**config.mk**
```make
export PLATFORM = asap7
export DESIGN_NAME = drop_sequencer
export DESIGN_NICKNAME = d
export VERILOG_FILES = /design/src/rtl/drop_sequencer.sv
export SDC_FILE = /design/constraint.sdc
export NUM_CORES = 1
export LEC_CHECK = 0
export BUFFER_PORTS_ARGS = -buffer_cell BUFx2_ASAP7_75t_R
export CAP_MARGIN = 30
export CORE_ASPECT_RATIO = 0.6
export CORE_MARGIN = 1.5
export CORE_UTILIZATION = 55
export CORNER = WC
export CTS_BUF_LIST = BUFx8_ASAP7_75t_R
export CTS_CLUSTER_DIAMETER = 50
export DETAILED_ROUTE_END_ITERATION = 7
export GPL_TIMING_DRIVEN = 1
export PLACE_DENSITY_LB_ADDON = 0.2
export SLEW_MARGIN = 20
export SYNTH_ARGS = -nofsm -noshare
export SYNTH_HDL_FRONTEND = slang
export SYNTH_SLANG_ARGS = --single-unit
```
**constraint.sdc**
```tcl
# times in ps, capacitances in fF
create_clock -name clk -period 1070 [get_ports clk]
set_input_delay 160.5 -clock clk [delete_from_list [all_inputs] [get_ports clk]]
set_output_delay 160.5 -clock clk [all_outputs]
set_load 5 [all_outputs]
```
**src/rtl/drop_sequencer.sv**
```systemverilog
// Multi-cycle baggage-drop controller: fused height, 16-step non-restoring sqrt, registered decision/display.
// Optional macro DROP_ABORT_EN adds an abort input that returns any running sequence to IDLE silently.
module drop_sequencer #(
   parameter int SETTLE_CYCLES = 2,
   parameter int CNT_W         = 4
) (
   input  logic        clk,
   input  logic        rst_n,
   input  logic        start,
   input  logic [7:0]  sensor1,
   input  logic [7:0]  sensor2,
   input  logic [7:0]  sensor3,
   input  logic [7:0]  sensor4,
   input  logic [15:0] t_lim,
   input  logic        drop_en,
`ifdef DROP_ABORT_EN
   input  logic        abort,
`endif
   output logic        busy,
   output logic        done,
   output logic [15:0] t_act,
   output logic        drop_activated,
   output logic [6:0]  seven_seg1,
   output logic [6:0]  seven_seg2,
   output logic [6:0]  seven_seg3,
   output logic [6:0]  seven_seg4
);

   typedef enum logic [2:0] {S_IDLE, S_SETTLE, S_SAMPLE, S_ROOT, S_DECIDE} state_t;

   localparam logic [CNT_W-1:0] CNT_LOAD =
      (SETTLE_CYCLES > 0) ? CNT_W'(SETTLE_CYCLES - 1) : '0;

   state_t             state;
   logic [CNT_W-1:0]   cnt;
   logic [3:0]         iter;
   logic [31:0]        rad;
   logic signed [17:0] rem;
   logic [15:0]        root;
   logic [15:0]        lim_q;
   logic               den_q;

   // Zero reading marks a faulty sensor; a faulty pair member drops the whole pair.
   function automatic logic [7:0] fuse(input logic [7:0] s1, s2, s3, s4);
      logic [9:0] sum;
      if (s1 == 8'd0 || s3 == 8'd0) begin
         sum = {2'b0, s2} + {2'b0, s4} + 10'd1;
         return sum[8:1];
      end else if (s2 == 8'd0 || s4 == 8'd0) begin
         sum = {2'b0, s1} + {2'b0, s3} + 10'd1;
         return sum[8:1];
      end else begin
         sum = {2'b0, s1} + {2'b0, s2} + {2'b0, s3} + {2'b0, s4} + 10'd2;
         return sum[9:2];
      end
   endfunction

   logic [7:0]         height;
   logic signed [17:0] rem_sh, rem_nx;
   logic [15:0]        root_nx;
   logic [15:0]        t_nx;

   always_comb begin
      height  = fuse(sensor1, sensor2, sensor3, sensor4);
      rem_sh  = {rem[15:0], rad[31:30]};
      // Non-restoring step: the sign of the running remainder picks add or subtract.
      if (rem[17])
         rem_nx = rem_sh + $signed({root, 2'b11});
      else
         rem_nx = rem_sh - $signed({root, 2'b01});
      root_nx = {root[14:0], ~rem_nx[17]};
      t_nx    = {1'b0, root[15:1]};
   end

   always_ff @(posedge clk or negedge rst_n) begin
      if (!rst_n) begin
         state          <= S_IDLE;
         cnt            <= '0;
         iter           <= '0;
         rad            <= '0;
         rem            <= '0;
         root           <= '0;
         lim_q          <= '0;
         den_q          <= 1'b0;
         busy           <= 1'b0;
         done           <= 1'b0;
         t_act          <= '0;
         drop_activated <= 1'b0;
         seven_seg1     <= '0;
         seven_seg2     <= '0;
         seven_seg3     <= '0;
         seven_seg4     <= '0;
      end else begin
         done <= 1'b0;
`ifdef DROP_ABORT_EN
         if (abort && state != S_IDLE) begin
            state <= S_IDLE;
            busy  <= 1'b0;
         end else
`endif
         case (state)
            S_IDLE: if (start) begin
               busy <= 1'b1;
               cnt  <= CNT_LOAD;
               state <= (SETTLE_CYCLES == 0) ? S_SAMPLE : S_SETTLE;
            end
            S_SETTLE: begin
               if (cnt == '0) state <= S_SAMPLE;
               else           cnt   <= cnt - 1'b1;
            end
            S_SAMPLE: begin
               rad   <= {height, 24'd0} >> 8;
               rem   <= '0;
               root  <= '0;
               iter  <= '0;
               lim_q <= t_lim;
               den_q <= drop_en;
               state <= S_ROOT;
            end
            S_ROOT: begin
               rad  <= {rad[29:0], 2'b00};
               rem  <= rem_nx;
               root <= root_nx;
               iter <= iter + 1'b1;
               if (iter == 4'd15) state <= S_DECIDE;
            end
            S_DECIDE: begin
               t_act <= t_nx;
               if (!den_q) begin
                  {seven_seg1, seven_seg2, seven_seg3, seven_seg4} <=
                     {7'b0111001, 7'b1011100, 7'b0111000, 7'b1011110};
                  drop_activated <= 1'b0;
               end else if (t_nx < lim_q) begin
                  {seven_seg1, seven_seg2, seven_seg3, seven_seg4} <=
                     {7'b1011110, 7'b1010000, 7'b1011100, 7'b1110011};
                  drop_activated <= 1'b1;
               end else if (t_nx > lim_q) begin
                  {seven_seg1, seven_seg2, seven_seg3, seven_seg4} <=
                     {7'b0000000, 7'b1110110, 7'b1011100, 7'b1111000};
                  drop_activated <= 1'b0;
               end
               busy  <= 1'b0;
               done  <= 1'b1;
               state <= S_IDLE;
            end
            default: state <= S_IDLE;
         endcase
      end
   end

endmodule

```
* Word level (Yosys, flattened, before mapping)
Cells that the tools add are included.
** Word-level totals
- Word-level logic and storage cells :: 88
- Output and inout bits :: 47
- Memories kept :: 0
- Memory bits (writable) :: 0
- Bits in latches :: 0
- Input bits :: 52
- Bits in registers :: 140
- Memory bits (read-only) :: 0
** Operators by class
- Shift operators :: 0
- Equality and inequality tests :: 10
- Reduce and logical (&&, ||, !) cells :: 15
- $lt $le $gt $ge :: 2
- Add/sub/neg operators :: 12
- Muxes and demuxes :: 32
- Multiply operators :: 0
- Divide/modulo/power cells :: 0
- Bitwise logic cells :: 1
** Operators by type and width (number)
- 7-bit 2-to-1 mux :: 12
- 32-bit case mux with 2 select lines :: 1
- 18-bit case mux with 2 select lines :: 1
- 8-bit zero test :: 4
- 16-bit case mux with 2 select lines :: 1
- 8-bit by 8-bit adder with 9-bit output :: 3
- 18-bit adder :: 1
- 9-bit by 1-bit adder with 9-bit output (second input constant) :: 2
- 18-bit 2-to-1 mux :: 1
- 18-bit subtractor :: 1
- 15-bit by 16-bit greater-than comparator with 1-bit output :: 1
- 15-bit by 16-bit < comparator with 1-bit output :: 1
- 8-bit 2-to-1 mux :: 2
- 4-bit case mux with 2 select lines :: 2
- 3-bit case mux with 4 select lines :: 1
- 10-bit by 2-bit adder with 10-bit output (second input constant) :: 1
- 10-bit by 8-bit adder with 10-bit output :: 1
- 9-bit by 8-bit adder with 10-bit output :: 1
- 3-bit 2-to-1 mux :: 3
- 4-bit 2-to-1 mux :: 2
- 2-bit != test (second input constant) :: 4
- 3-bit by 2-bit equality test with 1-bit output (second input constant) :: 2
- 3-bit AND reduction :: 2
- 2-bit nonzero test :: 3
- other kinds (13) :: 19

* Longest topological paths before layout
- Depth after elaboration :: 7
- Gate-level depth with buffers :: 15
- Mapped depth without buffers :: 15

* Worst setup path before layout
OpenSTA, ideal clock, no wires.
- Path kind :: input to register
- Start :: in sensor2[2]
- End :: reg rad[21]
- Data arrival time :: 852.6 ps
- Setup slack :: 177.4 ps
- Cell stages on the path :: 13
- Path buffers :: 0
- Required time :: 1029.9 ps
- Setup time :: 40.1 ps
- Cell sequence :: FAx1 -> INVx1 -> FAx1 -> FAx1 -> INVx1 -> MAJx2 -> MAJx2 -> MAJx2 -> MAJx2 -> XNOR2x2 -> OA21x2 -> OA211x2 -> OAI22x1
** Between the ends
- Longest elaborated chain between the ends :: 7
- Elaborated cells on any way between the ends :: 11
- Classes of those cells :: add/sub: 6; mux: 3; reduce/logical: 2
** RTL lines
- start, declared :: line 11 : input logic [7:0] sensor2,
- 8-bit by 8-bit adder with 9-bit output :: line 53 : sum = {2'b0, s1} + {2'b0, s2} + {2'b0, s3} + {2'b0, s4} + 10'd2;
- 9-bit by 8-bit adder with 10-bit output :: line 53
- 10-bit by 8-bit adder with 10-bit output :: line 53
- 10-bit by 2-bit adder with 10-bit output :: line 53
- 8-bit 2-to-1 mux :: line 49 : end else if (s2 == 8'd0 || s4 == 8'd0) begin
- 8-bit 2-to-1 mux * :: line 46 : if (s1 == 8'd0 || s3 == 8'd0) begin
- 32-bit case mux with 2 select lines * :: line 101 : case (state)
- end signal, assigned :: line 112 : rad <= {height, 24'd0} >> 8;
- end signal, assigned :: line 121 : rad <= {rad[29:0], 2'b00};
- end, declared :: line 37 : logic [31:0] rad;
Every way passes the cells marked *; elsewhere a longest branch is shown, timed or not. The select of a mux whose other input is x is not followed.
A chain may end at the register's enable or synchronous reset.

* Worst setup path after layout
- Start :: in sensor2[0]
- End :: reg rad[21]
The elaborated chain is that of the path after synthesis.

==> reports/results.tsv <==
stage	metric	value	unit
status	status	finished clean	
worst_setup_path	Max FO, Critical Path	5	
clocking	insertion delay to the later sink of the worst-skew pair	81	ps
clocking	Longest Clk Path Bufs	2	
placed_design	PortBufs	94	
worst_setup_path	Critical Path RT	1116	ps
die	Die Ht	14.0	um
clocking	CTS tree	done	
pwr	leakage power	1200	nW
placed_design	HPWL after detailed placement	1760	um
clocking	Post-CTS Setup Bufs	0	
clocking	htree depth	3	
global_routing	Overflow after GRT	0	
layout	Nets	1046	
global_routing	vias in the first global route	6905	
routing	via/cell ratio	7.45	
logic_synthesis	Synth top area share	34.8	%
logic_synthesis	Syn Std Cell Area	110	um^2
layout	fillers	1075	
die	Top Ports	99	
layout	Final Cell Area	123	um^2
timing	Max Slew Vio Count	0	
global_routing	first-pass GRT wire length	3530	um
layout	most common cell after layout, fill and taps aside	INVx1	
clocking	Clock transition at path regs	29	ps
timing	Final Hold Fails	0	
logic_synthesis	Synth Register Bits	101	
logic_synthesis	Mean Syn Cell Area	0.137	um^2
pwr	pwr dens	4800	nW/um^2
pwr	combinational share of power	64.7	%
placed_design	GPL Wtd Cong	0.595	
clocking	clk root buf	BUFx8	
die	Die Footprint	297	um^2
clocking	clk sinks	101	
logic_synthesis	area leader, netlist	DFFASRHQNx1	
routing	DRC Markers	0	
layout	most frequent cells in the layout	INVx1 (110), BUFx2 (102), DFFASRHQNx1 (101), TIEHIx1 (101), OR3x1 (66)	
worst_setup_path	Worst Setup End Kind	flop	
placed_design	Cell Area, Placed	120	um^2
worst_setup_path	kind of start point of the critical path	input pin	
timing	fin crit share	84.0	%
routing	Detail Route Antenna Nets	0	
logic_synthesis	ranking of synthesized cells by area	DFFASRHQNx1 (35%), XNOR2x2 (5.8%), FAx1 (5.8%)	
worst_setup_path	Worst R2R Path Depth	11	
die	initial core utilization	56.0	%
clocking	TritonCTS buffer count	9	
layout	post-layout util	62.6	%
logic_synthesis	yosys warns	1	
placed_design	Placed Cells incl. Taps	1028	
die	chip width	21.3	um
layout	ANT cells	0	
pwr	Flop pwr share	25.3	%
pwr	Clk pwr share	10.0	%
logic_synthesis	Syn Inst Count	804	
worst_setup_path	Crit path arrival time	945	ps
global_routing	total global-route track usage	9.04	%
pwr	Max VDD drop	0.00173	V
die	core box area	197	um^2
pwr	P_sw	0.248	mW
logic_synthesis	Yosys cell types	43	
timing	worst clock skew	6.24	ps
layout	P&R area growth vs syn	11.7	%
die	row count	40	
routing	Routed Wire Length	2220	um
routing	DR pass1 iterations	4	
timing	RSZ-0062 raised after global routing	no	
job	Max-Cap Viols	0	
timing	Slew headroom	27.2	%
worst_setup_path	class of the most critical setup path	input pin to flop	
routing	DR vias	7803	
global_routing	largest net degree at the start of global routing	53	
hold_path	hold depth	1	
pwr	Int Pwr	0.341	mW
routing	Routed WL per cell	2.11	um
timing	fmax	1.11	GHz
routing	Initial DRC Count	192	
timing	min Tclk post-route	898	ps
logic_synthesis	register area share after synthesis	34.8	%
clocking	CTS resizes	0	
timing	setup TNS	0	ps
clocking	# hold bufs at CTS	0	
timing	Final setup viols	0	
timing	Worst Max-Slew Pin Slew	233	ps
layout	area of the multi-input gates	61.7	um^2
hold_path	Min-Delay Path Class	flop to flop	
layout	fin cells	1048	
layout	share of cells above drive strength 1	32.3	%
pwr	switching share of power	42.1	%
layout	Seq. cell area	38.3	um^2
-- power groups by stage --
stage,clock network (mW),logic [mW],registers [mW]
6_report,0.0593,0.382,0.149
5_1_grt,0.0630,0.401,0.152
4_1_cts,0.0600,0.381,0.149
3_5_place_dp,0,0.380,0.151
3_3_place_gp,0,0.373,0.150
2_1_floorplan,0,0.356,0.139
-- per-layer routing --
| metal | global-route usage (%) | share of wire (%) | up-vias | routed length [um] |
|---|---|---|---|---|
| M1 | - | - | 2831 | - |
| M2 | 24.3 | 42 | 4339 | 921 |
| M4 | 4.03 | 14 | 94 | 312 |
| M5 | 2.09 | 3.4 | 0 | 75 |
| M7 | 0 | 0 | - | 0 |
| M6 | 0 | 0 | 0 | 0 |
| M3 | 14.5 | 41 | 539 | 906 |
-- worst max-delay path: stages --
cell and delay [ps]:
BUFx2 30, INVx1 23, FAx1 48, FAx1 179, MAJx2 86, FAx1 50
INVx1 33, MAJx2 49, MAJx2 48, MAJx2 45, MAJx2 43, XNOR2x2 41
OA21x2 35, OA211x2 49, OAI22x1 21
-- final timing paths --
kind,start,end,slack [ps]
max in group asynchronous,rst_n,rem[0],792
hold / removal,rad[18],rad[18],81
min in group asynchronous,rst_n,done,102
setup / recovery,sensor2[0],rad[21],172
hold reg to reg,rad[18],rad[18],81
setup reg to reg,rem[17],rem[14],339
-- logic make-up (layout without fill, tap and decap cells) --
| logic type | Yosys count | in the layout | share of synthesized area [%] |
|---|---|---|---|
| other cells | 2 | 105 | 0.0795 |
| compound gates | 212 | 212 | 22.8 |
| simple gates | 202 | 202 | 16.4 |
| xor+xnor | 63 | 63 | 9.22 |
| flops | 101 | 101 | 34.8 |
| fa+ha+maj | 47 | 47 | 7.66 |
| buf+inv | 177 | 238 | 9.02 |
-- cell type report --
cell class / count / area share (%)
clock buffer: 10 / 1.42
tap: 80 / 1.90
clock inverter: 6 / 0.617
timing repair buffer: 112 / 7.06
inverter: 110 / 3.91
multi-input combinational: 524 / 50.2
tie: 105 / 3.74
sequential: 101 / 31.1
-- per-stage QoR --
step / hold WS [ps] / worst slack, ps / power (mW)
final: 80.5 / 172 / 0.590
after floorplan: 77.6 / 177 / 0.495
after detailed placement: 81.1 / 81.5 / 0.530
after global placement: 82.1 / 97.4 / 0.524
after global routing: 82.9 / 147 / 0.616
after CTS: 80.8 / 171 / 0.590
-- synthesized netlist by cell type (all sizes together) --
cell type / number
INV: 110
DFFASRHQN: 101
BUF: 67
OR3: 66
AO21: 49
XNOR2: 42
OAI21: 39
NOR2: 32
OA21: 32
FA: 31
NAND2: 30
AND2: 23
XOR2: 21
OA211: 18
OR2: 18
MAJ: 16
OAI22: 16
AOI21: 15
AND3: 14
OR4: 9
AND4: 8
AO221: 6
AO22: 6
AO32: 6
OA22: 6
AOI211: 5
AO211: 4
OA33: 3
AO222: 2
AOI22: 2
AND5: 1
AO31: 1
AOI221: 1
NAND3: 1
OA31: 1
TIEHI: 1
TIELO: 1
-- state kept, by name, summed over array words and instances, names as in the netlist, 3 cells and up --
signal      cells
rem            17
lim_q          16
rad            16
root           16
t_act          15
cnt             4
iter            4
seven_seg1      3
seven_seg4      3
state           3
Note: power is estimated with default switching activity, not from simulation.
